**config.mk**
```make
export PLATFORM = ihp-sg13g2
export DESIGN_NAME = vector_argmax_flat
export DESIGN_NICKNAME = d
export VERILOG_FILES = /design/src/rtl/vector_argmax_if.sv /design/src/rtl/vector_argmax.sv /design/src/flat_wrapper.sv
export SDC_FILE = /design/constraint.sdc
export NUM_CORES = 1
export LEC_CHECK = 0
export BUFFER_PORTS_ARGS = -buffer_cell sg13g2_buf_4
export CORE_MARGIN = 20
export CORE_UTILIZATION = 35
export CTS_BUF_LIST = sg13g2_buf_16
export DETAILED_ROUTE_END_ITERATION = 10
export GPL_TIMING_DRIVEN = 0
export SYNTH_ARGS = -nofsm -noshare
export SYNTH_HDL_FRONTEND = slang
export SYNTH_SLANG_ARGS = --single-unit
export TNS_END_PERCENT = 1
```
**constraint.sdc**
```tcl
create_clock -name clk -period 1.6 [get_ports clk]
set_clock_uncertainty 0.15 [all_clocks]
set_input_delay 0.24 -clock clk [delete_from_list [all_inputs] [get_ports clk]]
set_output_delay 0.24 -clock clk [all_outputs]
set_load 0.01 [all_outputs]
```
**src/rtl/vector_argmax_if.sv**
```systemverilog
`default_nettype none
// ============================================================================
// Module   : vector_argmax_if
// Brief    : PS control/status, y BRAM port and result bundle for vector_argmax.
// Revision : 1.0
// ============================================================================
interface vector_argmax_if #(
    parameter int ADDR_Y_SIZE = 12
);
    logic [31:0]            ps_control;
    logic [31:0]            pl_status;
    logic [ADDR_Y_SIZE-1:0] bram_addr_y;
    logic [31:0]            bram_rddata_y;
    logic [31:0]            bram_wrdata_y;
    logic [3:0]             bram_we_y;
    logic [15:0]            result_index;
    logic [31:0]            result_value;

    modport master (
        output ps_control,
        input  pl_status,
        input  bram_addr_y,
        output bram_rddata_y,
        input  bram_wrdata_y,
        input  bram_we_y,
        input  result_index,
        input  result_value
    );

    modport slave (
        input  ps_control,
        output pl_status,
        output bram_addr_y,
        input  bram_rddata_y,
        output bram_wrdata_y,
        output bram_we_y,
        output result_index,
        output result_value
    );
endinterface
`default_nettype wire

```
**src/rtl/vector_argmax.sv**
```systemverilog
`default_nettype none
// ============================================================================
// Module   : vector_argmax
// Brief    : Scans length_M floats in the y BRAM, reports the maximum and index.
// Revision : 1.0
// ============================================================================
module vector_argmax #(
    parameter int ADDR_Y_SIZE = 12,
    parameter int LENGTH_M    = 128
) (
    input  logic           clk,
    input  logic           reset,
    vector_argmax_if.slave bus
);
    localparam int                     CNT_W       = $clog2(LENGTH_M + 1);
    localparam logic [CNT_W-1:0]       c_len       = CNT_W'(LENGTH_M);
    localparam logic [15:0]            c_last_idx  = 16'(LENGTH_M - 1);
    localparam logic [ADDR_Y_SIZE-1:0] c_addr_step = ADDR_Y_SIZE'(4);

    typedef enum logic [1:0] {
        S_IDLE = 2'd0,
        S_SCAN = 2'd1,
        S_DONE = 2'd2
    } state_t;

    state_t                 r_state;
    state_t                 w_next;
    logic [ADDR_Y_SIZE-1:0] r_addr;
    logic [CNT_W-1:0]       r_rd_cnt;
    logic [1:0]             r_vld;
    logic [15:0]            r_cmp_idx;
    logic                   r_fin;
    logic [31:0]            r_best_key;
    logic [15:0]            r_res_idx;
    logic [31:0]            r_res_val;
    logic                   w_start;
    logic                   w_issue;
    logic                   w_cmp;
    logic                   w_take;
    logic [31:0]            w_key;
    logic                   w_unused;

    assign w_start  = bus.ps_control[0];
    assign w_unused = &{1'b0, bus.ps_control[31:1]};
    assign w_issue  = (r_rd_cnt < c_len);
    assign w_cmp    = (r_state == S_SCAN) && r_vld[1];

    // Map float bits onto an unsigned total order: negatives inverted, positives get MSB set.
    assign w_key  = bus.bram_rddata_y[31] ? ~bus.bram_rddata_y
                                          : {1'b1, bus.bram_rddata_y[30:0]};
    assign w_take = w_cmp && ((r_cmp_idx == 16'd0) || (w_key > r_best_key));

    assign bus.pl_status     = {31'd0, (r_state == S_DONE)};
    assign bus.bram_addr_y   = r_addr;
    assign bus.bram_wrdata_y = 32'd0;
    assign bus.bram_we_y     = 4'd0;
    assign bus.result_index  = r_res_idx;
    assign bus.result_value  = r_res_val;

    always_ff @(posedge clk or negedge reset) begin
        if (!reset) begin
            r_state <= S_IDLE;
        end else begin
            r_state <= w_next;
        end
    end

    always_comb begin
        w_next = r_state;
        case (r_state)
            S_IDLE:  if (w_start) w_next = S_SCAN;
            S_SCAN:  if (r_fin)   w_next = S_DONE;
            S_DONE:  if (!w_start) w_next = S_IDLE;
            default: w_next = S_IDLE;
        endcase
    end

    // r_vld[0]: address on the bus is a live element; r_vld[1]: read data is live.
    always_ff @(posedge clk or negedge reset) begin
        if (!reset) begin
            r_addr     <= '0;
            r_rd_cnt   <= '0;
            r_vld      <= '0;
            r_cmp_idx  <= '0;
            r_fin      <= 1'b0;
            r_best_key <= '0;
            r_res_idx  <= '0;
            r_res_val  <= '0;
        end else if (r_state == S_IDLE) begin
            if (w_start) begin
                r_addr     <= '0;
                r_rd_cnt   <= CNT_W'(1);
                r_vld      <= 2'b01;
                r_cmp_idx  <= '0;
                r_fin      <= 1'b0;
                r_best_key <= '0;
                r_res_idx  <= '0;
                r_res_val  <= '0;
            end
        end else if (r_state == S_SCAN) begin
            if (w_issue) begin
                r_addr   <= r_addr + c_addr_step;
                r_rd_cnt <= r_rd_cnt + CNT_W'(1);
            end
            r_vld <= {r_vld[0], w_issue};
            if (w_cmp) begin
                r_cmp_idx <= r_cmp_idx + 16'd1;
                if (r_cmp_idx == c_last_idx) begin
                    r_fin <= 1'b1;
                end
            end
            if (w_take) begin
                r_best_key <= w_key;
                r_res_idx  <= r_cmp_idx;
                r_res_val  <= bus.bram_rddata_y;
            end
        end
    end
endmodule
`default_nettype wire

```
**src/flat_wrapper.sv**
```systemverilog
// flat-port wrapper written by rule: the top's interface ports become plain ports
module vector_argmax_flat 
#(
    parameter int ADDR_Y_SIZE = 12,
    parameter int LENGTH_M    = 128
)
  (clk, reset, bus_ps_control, bus_pl_status, bus_bram_addr_y, bus_bram_rddata_y, bus_bram_wrdata_y, bus_bram_we_y, bus_result_index, bus_result_value);
  vector_argmax_if #(.ADDR_Y_SIZE(ADDR_Y_SIZE)) bus_i ();
  input  logic clk;
  input  logic reset;
  input wire logic [$bits(bus_i.ps_control)-1:0] bus_ps_control;
  output wire logic [$bits(bus_i.pl_status)-1:0] bus_pl_status;
  output wire logic [$bits(bus_i.bram_addr_y)-1:0] bus_bram_addr_y;
  input wire logic [$bits(bus_i.bram_rddata_y)-1:0] bus_bram_rddata_y;
  output wire logic [$bits(bus_i.bram_wrdata_y)-1:0] bus_bram_wrdata_y;
  output wire logic [$bits(bus_i.bram_we_y)-1:0] bus_bram_we_y;
  output wire logic [$bits(bus_i.result_index)-1:0] bus_result_index;
  output wire logic [$bits(bus_i.result_value)-1:0] bus_result_value;
  assign bus_i.ps_control = bus_ps_control;
  assign bus_pl_status = bus_i.pl_status;
  assign bus_bram_addr_y = bus_i.bram_addr_y;
  assign bus_i.bram_rddata_y = bus_bram_rddata_y;
  assign bus_bram_wrdata_y = bus_i.bram_wrdata_y;
  assign bus_bram_we_y = bus_i.bram_we_y;
  assign bus_result_index = bus_i.result_index;
  assign bus_result_value = bus_i.result_value;
  vector_argmax #(.ADDR_Y_SIZE(ADDR_Y_SIZE), .LENGTH_M(LENGTH_M)) u_core (.clk(clk), .reset(reset), .bus(bus_i));
endmodule
```
Word level (Yosys, flattened, before mapping)
Cells that the tools add are included.
{"block": "word_totals", "word_cells": 71, "out_inout_bits": 128, "regBits": 121, "in_bits": 66}
{"block": "classes", "n_eq_ne": 6, "add_sub_neg": 3, "bitwise": 1, "n_reduce_logical": 16, "muxes": 34, "n_lt_le_gt_ge": 2}
{"operator": "two-way mux 32 bit", "count": 8}
{"operator": "two-way mux 16 bit", "count": 7}
{"operator": "two-way mux 12 bit", "count": 4}
{"operator": "> comparator 32 bit", "count": 1}
{"operator": "two-way mux 8 bit", "count": 4}
{"operator": "NOT 32 bit", "count": 1}
{"operator": "adder 16 x 1 -> 16 bit, second input constant", "count": 1}
{"operator": "== test 16 x 7 -> 1 bit, second input constant", "count": 1}
{"operator": "zero test 16 bit", "count": 1}
{"operator": "adder 12 x 3 -> 12 bit, second input constant", "count": 1}
{"operator": "AND reduction 3 bit", "count": 4}
{"operator": "two-way mux 2 bit", "count": 5}
{"operator": "nonzero test 2 bit", "count": 5}
{"operator": "adder 8 x 1 -> 8 bit, second input constant", "count": 1}
{"operator": "less-than comparator 8 bit, second input constant", "count": 1}
{"operator": "one-hot mux 2 bit (3 select lines)", "count": 1}
{"operator": "two-way mux 1 bit", "count": 5}
{"operator": "inequality test 2 bit, second input constant", "count": 2}
{"operator": "AND reduction 4 bit", "count": 1}
{"operator": "== test 2 x 1 -> 1 bit, second input constant", "count": 1}
{"operator": "== test 2 bit, second input constant", "count": 1}
{"operator": "logical AND 1 bit", "count": 2}
{"operator": "zero test 2 bit", "count": 1}
{"operator": "inequality test 2 x 1 -> 1 bit, second input constant", "count": 1}
{"operator": "other kinds (2)", "count": 2}

Logic depth before layout (Yosys ltp)
Gate-level depths: netlist (run 1).
{"block": "logic_depth", "ltp_word": 8, "ltp_mapped": 14}

Worst setup path before layout (run 1)
OpenSTA, ideal clock, no wires.
{"block": "synth_path", "path_type": "input port to flip-flop", "start": "in bus_bram_rddata_y[31]", "end": "reg u_core.r_best_key[10]", "slack_ps": -185, "path_buffers": 5, "arrival_time_ps": 1508, "required_ps": 1323, "path_stages": 13, "path_cell_list": "buf_16 -> buf_16 -> xnor2_1 -> a22oi_1 -> and4_1 -> nand3_1 -> a21oi_2 -> nor3_2 -> buf_8 -> nand3b_1 -> buf_8 -> buf_16 -> o21ai_1"}
{"block": "synth_between", "elab_chain_cells": 7, "word_cells_on_any_way": 10}
{"element": "start: declaration", "line_no": "flat_wrapper.sv:14", "source": "input wire logic [$bits(bus_i.bram_rddata_y)-1:0] bus_bram_rddata_y;"}
{"element": "NOT 32 bit", "line_no": "vector_argmax.sv:49", "source": "assign w_key = bus.bram_rddata_y[31] ? ~bus.bram_rddata_y"}
{"element": "two-way mux 32 bit *", "line_no": "vector_argmax.sv:49"}
{"element": "> comparator 32 bit", "line_no": "vector_argmax.sv:51", "source": "assign w_take = w_cmp && ((r_cmp_idx == 16'd0) || (w_key > r_best_key));"}
{"element": "logical OR 1 bit", "line_no": "vector_argmax.sv:51"}
{"element": "logical AND 1 bit", "line_no": "vector_argmax.sv:51"}
{"element": "nonzero test 2 bit (no source line)"}
{"element": "AND reduction 3 bit (no source line)"}
{"element": "end signal: assignment", "line_no": "vector_argmax.sv:113", "source": "r_best_key <= w_key;"}
{"element": "end: declaration", "line_no": "vector_argmax.sv:33", "source": "logic [31:0] r_best_key;"}
Mark *: on every way between the ends. The rest lies on a longest branch, timed or not. The select of a mux whose other input is x is not followed.
A chain may end at the register's enable or synchronous reset.

Worst setup path in the final report (run 1)
{"block": "layout_path", "start": "reg u_core.r_best_key[11]", "end": "reg u_core.r_best_key[10]"}
{"block": "layout_between", "elab_chain_cells": 5}
{"element": "> comparator 32 bit", "line_no": "vector_argmax.sv:51"}
{"element": "logical OR 1 bit", "line_no": "vector_argmax.sv:51"}
{"element": "logical AND 1 bit", "line_no": "vector_argmax.sv:51"}
{"element": "nonzero test 2 bit (no source line)"}
{"element": "AND reduction 3 bit (no source line)"}
No other way between the ends.

==> flow_summary.toml, run 1 <==
[run_status]
status = "complete, but fails checks"
violations = "max-fanout violations, negative setup slack"

[critical_path]
worstPathArrival_ns = 2.07
rr_endpoint = "u_core.r_best_key[10]"
worst_setup_path_start_kind = "flip-flop"
end_kind = "flip-flop"
ff2ff_setup_slack_ns = -0.47
crit_start = "u_core.r_best_key[11]"
reg2reg_depth = 15
required_ns = 1.60
cp_common_cell = "buf_16"
cp-endpoint = "u_core.r_best_key[10]"
r2r_start = "u_core.r_best_key[11]"
critical_path.max_fanout = 8
cpMaxStageDelayCell = "dfrbpq_2"
critPathKind = "reg2reg"
slowest_delay_ns = 0.21
cp_cell_sequence = "xor2_1 > nand4_1 > nand2b_1 > a221oi_1 > o21ai_1 > and4_1 > nor3_2 > buf_8 > buf_16 > nand3b_1 > buf_8 > buf_16 > buf_16 > buf_16 > o21ai_1"

[run]
maxCapViolCount = 0

[layout]
final_cells = 1125
finalNetCount = 1184
design_area_sq_um = 18640
fill_cells = 2100
area_growth_pct = 39.12
drive_gt1_frac = 0.2036
antenna_cells = 0

[sta]
setup_viol = 91
hold_viol_final = 0
relSlewSlack = 0.8758
worst_pin_slew_ns = 0.3114
rsz0062_at_grt = "yes"
max_freq_mhz = 483.5
fin_crit_sh = 1.293
slew_violations = 0
fanout_violations = 1
setup_slack_ns = -0.4685
period_minus_slack_ns = 2.068

[detailed_routing]
routed.top_layer = "Metal4"
wire_per_inst_um = 29.30
viasPerCell = 5.856
dr.pass1.iters = 5
finalWirelength_um = 32960
ant_nets = 0
drt_iter0_markers = 403
drcViolationCount = 0
vias = 6588
wl_metal2_um = 17330
dr_wl_metal4_um = 1188
wl_metal3_um = 14440

[power]
leakage_nw = 1368
power_mw = 18.98
power_density_nw_per_um2 = 1018
ir_worst_vdd_mv = 13.73

[logic_synthesis]
synthTopCellsByCount = "dfrbpq_1, o21ai_1, buf_1"
seq_area_frac_synth = 0.4351
synth.most_common_cell = "dfrbpq_1"
netlist_instances = 833
synth_cell_types = 37
ys_ff_latch = 119
avgSynthCellArea_sq_um = 16.09
synth_top_area_share = 0.4351
synth_area_leader_cell = "dfrbpq_1"
ys.warnings.count = 1
ys_top_cells_by_area = "dfrbpq_1, mux2_1, o21ai_1, buf_1, xnor2_1"
synth_area_sq_um = 13400
synthFlopType = "dfrbpq_1"

[global_route]
first_global_vias = 6776
grt_overflow = 0
grt_pass1_wl_um = 49180
grt_max_degree = 17
grt_usage = 0.07798
antenna_found_initial = 0

[floorplan]
core_area_sq_um = 37660
ios = 194
fp.dieH_um = 235.7
die_x_um = 235.7
taps = 0
dieArea_sq_um = 55540
start_util = 0.3558
num_rows = 51

[min_path]
min_path_type = "in2reg"

[place]
postPlaceCellArea_sq_um = 15620
hpwl_um = 25060
place_inst = 1047
io_buffers = 87
post-place-ws_ns = -1.480
place_congestion = 0.5262

[cts]
cts_tree = "done"
cts_buffers = 49
clk_pin_slew_ns = 0.02
clock_latency_ns = 0.29
htree_num_levels = 5
cts_buffer_depth = 3
cts_root_buf = "buf_16"
cts.sinks = 119
## sequential cells by signal, summed over array words and instances, names as in the netlist
| name | count |
|---|---|
| u_core.bus.bram_addr_y | 10 |
| u_core.r_fin | 1 |
| u_core.r_vld | 2 |
| u_core.bus.result_value | 32 |
| u_core.bus.result_index | 16 |
| u_core.r_cmp_idx | 16 |
| u_core.r_rd_cnt | 8 |
| u_core.r_state | 2 |
| u_core.r_best_key | 32 |
## report_power, final
part	total, mW	switching, mW	internal (mW)
Sequential	6.17	0.549	5.62
Clock	5.91	1.47	4.44
Combinational	6.90	2.92	3.97
Total	19.0	4.94	14.0
## timing repair
item                                    in CTS  in global routing
hold buffers                                 1                  0
setup buffers                               18                  1
resized for setup                           81                 14
endpoints found under the hold margin        1                  0
endpoints found under the setup margin      97                 95
pin swaps                                   30                 12
## cells by family after synthesis
group	synth area share
XOR/XNOR	0.05092
buffers and inverters	0.1196
multiplexers	0.07719
other	0.0005417
AO/OA/AOI/OAI	0.1340
AND/OR/NAND/NOR	0.1827
flip-flops	0.4351
## worst max-delay path: cells and delay by family, from the launching register on
kind                      cells  cell delay (ns)
and+or+nand+nor               5             0.58
xor gates and xnor gates      1             0.16
buffers and inverters         6             0.49
DFF                           1             0.21
AOI/OAI and AO/OA             3             0.33
## through the flow
step | hold WS, ns | TNS [ns] | util
final | 0.03562 | -32.41 | 0.4950
after global routing | 0.02689 | -40.90 | 0.4950
after CTS | 0.009056 | -28.96 | 0.4935
after detailed placement | 0.1284 | -87.08 | 0.4147
after global placement | 0.1275 | -33.19 | 0.4033
after floorplan | 0.1144 | -13.22 | -
## layout by cell type (no fill, tap or decap), types with 20 or more instances in the layout
cell type,n
nand2b_1,35
tielo,69
inv_1,41
o21ai_1,114
buf_2,21
buf_16,69
mux2_1,57
a22oi_1,29
nor2_1,46
dfrbpq_1,108
buf_4,92
a21oi_1,20
nand2_1,47
nand3_1,26
buf_1,136
xnor2_1,35
nor2b_1,38
## how the worst min path moves through the flow
stage,startpoint,end,cells after the start
after floorplan,u_core.r_vld[0],u_core.r_vld[0],2
after global placement,u_core.r_vld[0],u_core.r_vld[0],2
after detailed placement,u_core.r_vld[0],u_core.r_vld[0],2
after CTS,bus_bram_rddata_y[10],u_core.r_best_key[10],3
after global routing,bus_bram_rddata_y[30],u_core.r_best_key[30],3
final,bus_bram_rddata_y[6],u_core.r_best_key[6],3
## routing by layer
layer / GRT usage / up-vias
Metal1: - / 3401
Metal2: 0.1931 / 3008
Metal3: 0.1247 / 179
Metal4: 0.001504 / 0
Metal5: 0 / -
## area by class of cell
type | instances | area [sq um] | share of cell area
buffer | 119 | 1466 | 0.07865
clock buffer | 49 | 2223 | 0.1192
clock inverter | 9 | 48.99 | 0.002628
inverter | 33 | 192.3 | 0.01032
multi-input combinational | 561 | 6037 | 0.3238
sequential | 119 | 5850 | 0.3138
tie | 69 | 500.8 | 0.02686
timing repair buffer | 166 | 2324 | 0.1247
(Power assumes the default switching activity.)
==> inputs of run 2 (changes only) <==
- SKIP_CTS_REPAIR_TIMING: not set -> 1
- TNS_END_PERCENT: 1 -> not set
==> run 2 against run 1 <==
Compared with the run above:
- the run still ends with max-fanout violations, negative setup slack unresolved
- cell count increased by 3.3%
- worst hold slack got worse by 0.013 ns
- sequential share of layout area decreased by 0.83 points
- power increased by 3.4%
- cell area increased by 2.7%
- global-route usage decreased by 0.13 points
- setup slack got worse by 0.050 ns
- via count increased by 3.3%
- clock-buffer cell count unchanged
- flip-flop and latch count unchanged
==> flow_summary.toml, run 2 (same netlist as run 1, synthesis figures left out) <==
[place]
place_congestion = 0.5350
postPlaceCellArea_sq_um = 15640
io_buffers = 87
hpwl_um = 25100

[sta]
hold_viol_final = 0
setup_slack_ns = -0.5182
period_minus_slack_ns = 2.118
fin_crit_sh = 1.324
worst_pin_slew_ns = 0.3365
fanout_violations = 1
setup_viol = 84
relSlewSlack = 0.8658
fin_setup_tns_ns = -33.59
rsz0062_at_grt = "yes"
slew_violations = 0
max_freq_mhz = 472.1

[critical_path]
end_kind = "flip-flop"
cpMaxStageDelayCell = "and4_1"
crit_family = "simple AND/OR/NAND/NOR gates"
required_ns = 1.60
slowest_delay_ns = 0.23
critPathKind = "reg2reg"
worstPathArrival_ns = 2.11
critical_path.max_fanout = 8
worst_setup_path_start_kind = "flip-flop"
worst-path-buf-inv = 6
cp_cell_sequence = "nand2b_1 > nand3_1 > a22oi_1 > and4_1 > nand3_1 > a21oi_2 > nor3_2 > buf_8 > buf_16 > nand3b_1 > buf_8 > buf_16 > buf_16 > buf_16 > o21ai_1"
cp_common_cell = "buf_16"

[floorplan]
taps = 0
start_util = 0.3558
ios = 194
dieArea_sq_um = 55540
core_area_sq_um = 37660
die_x_um = 235.7
fp.dieH_um = 235.7
num_rows = 51

[detailed_routing]
viasPerCell = 5.858
ant_nets = 0
dr.pass1.iters = 5
dr_wl_metal4_um = 1515
drt_iter0_markers = 382
drcViolationCount = 0
vias = 6807
wl_metal2_um = 17300
wire_per_inst_um = 28.83
finalWirelength_um = 33510
wl_metal3_um = 14680

[cts]
cts_buffer_depth = 3
cts.sinks = 119
cts_root_buf = "buf_16"
htree_num_levels = 5
cts_buffers = 49
clk_pin_slew_ns = 0.02
clock_latency_ns = 0.29
cts_tree = "done"

[layout]
design_area_sq_um = 19150
fill_cells = 2061
layout_common_cells = "buf_1, o21ai_1, dfrbpq_1"
multi_input_area_sq_um = 6038
seqCellArea_sq_um = 5850
finalNetCount = 1221
area_growth_pct = 42.91
antenna_cells = 0
drive_gt1_frac = 0.2031
final_common_cell = "buf_1"
post-route-util = 0.5085

[power]
power_frac_comb = 0.385
intPower_mw = 14.58
ir_worst_vdd_mv = 20.56
switchingPower_mw = 5.043
pwr-share-clk = 0.301
netSwitchingFraction = 0.2569
power_density_nw_per_um2 = 1025
leakage_nw = 1349
p_seq_frac = 0.315

[global_route]
grt_usage = 0.07664
first_global_vias = 6648
grt_overflow = 0
grt_max_degree = 17
grt_pass1_wl_um = 48180
antenna_found_initial = 0

[run_status]
status = "complete, but fails checks"
violations = "max-fanout violations, negative setup slack"

[run]
maxCapViolCount = 0

[min_path]
min_path_type = "in2reg"
-- run 2: cell count changes in the layout (fill, tap and decap cells not counted), sizes merged --
| cell | delta |
|---|---|
| buf | +38 |
| dlygate4sd3 | -1 |
-- run 2: final cells by class --
cell class | instances | area share
Inverter | 33 | 0.01004
Clock buffer | 49 | 0.1161
Tie cell | 69 | 0.02615
Multi-Input combinational cell | 561 | 0.3153
Clock inverter | 9 | 0.002558
Timing Repair Buffer | 208 | 0.1573
Sequential cell | 119 | 0.3055
Buffer | 114 | 0.06708
-- run 2: metal layers --
| layer | vias to the layer above | share of wire | GRT usage |
|---|---|---|---|
| Metal2 | 3129 | 0.52 | 0.1889 |
| Metal4 | 2 | 0.045 | 0.001741 |
| Metal3 | 202 | 0.44 | 0.1230 |
| Metal5 | - | 0.00018 | 0 |
| Metal1 | 3474 | - | - |
-- run 2: power by group through the flow --
stage	logic [mW]	clock network [mW]	registers, mW
finish	7.55	5.90	6.17
global route	8.07	6.10	6.26
CTS	5.74	5.94	6.15
detailed placement	5.70	0	6.16
global placement	5.33	0	6.15
floorplan	3.79	0	6.12
-- run 2: tightest hold or removal path, stage by stage --
cell and delay [ns]:
buf_4 0.07, a22oi_1 0.08, inv_1 0.03
-- run 2: final timing paths --
path	end	start	slack [ns]	depth (start not counted)
min in group asynchronous	u_core.r_cmp_idx[3]	reset	0.17	2
setup reg to reg	u_core.r_best_key[24]	u_core.r_best_key[25]	-0.52	15
hold reg to reg	u_core.r_rd_cnt[4]	u_core.r_rd_cnt[4]	0.14	1
max in group asynchronous	u_core.bus.result_value[17]	reset	0.28	5
hold / removal	u_core.r_state[1]	bus_ps_control[0]	0.02	3
setup / recovery	u_core.r_best_key[24]	u_core.r_best_key[25]	-0.52	15
-- run 2: per-stage QoR --
step / setup WS [ns] / instances / total power [mW] / hold WS, ns
floorplan: -0.1715 / 901 / 9.902 / 0.1144
global placement: -0.4214 / 988 / 11.48 / 0.1274
detailed placement: -1.780 / 1048 / 11.86 / 0.1285
CTS: -1.495 / 1106 / 17.83 / -0.01368
global route: -0.5716 / 1162 / 20.44 / 0.01069
finish: -0.5182 / 1162 / 19.63 / 0.02269
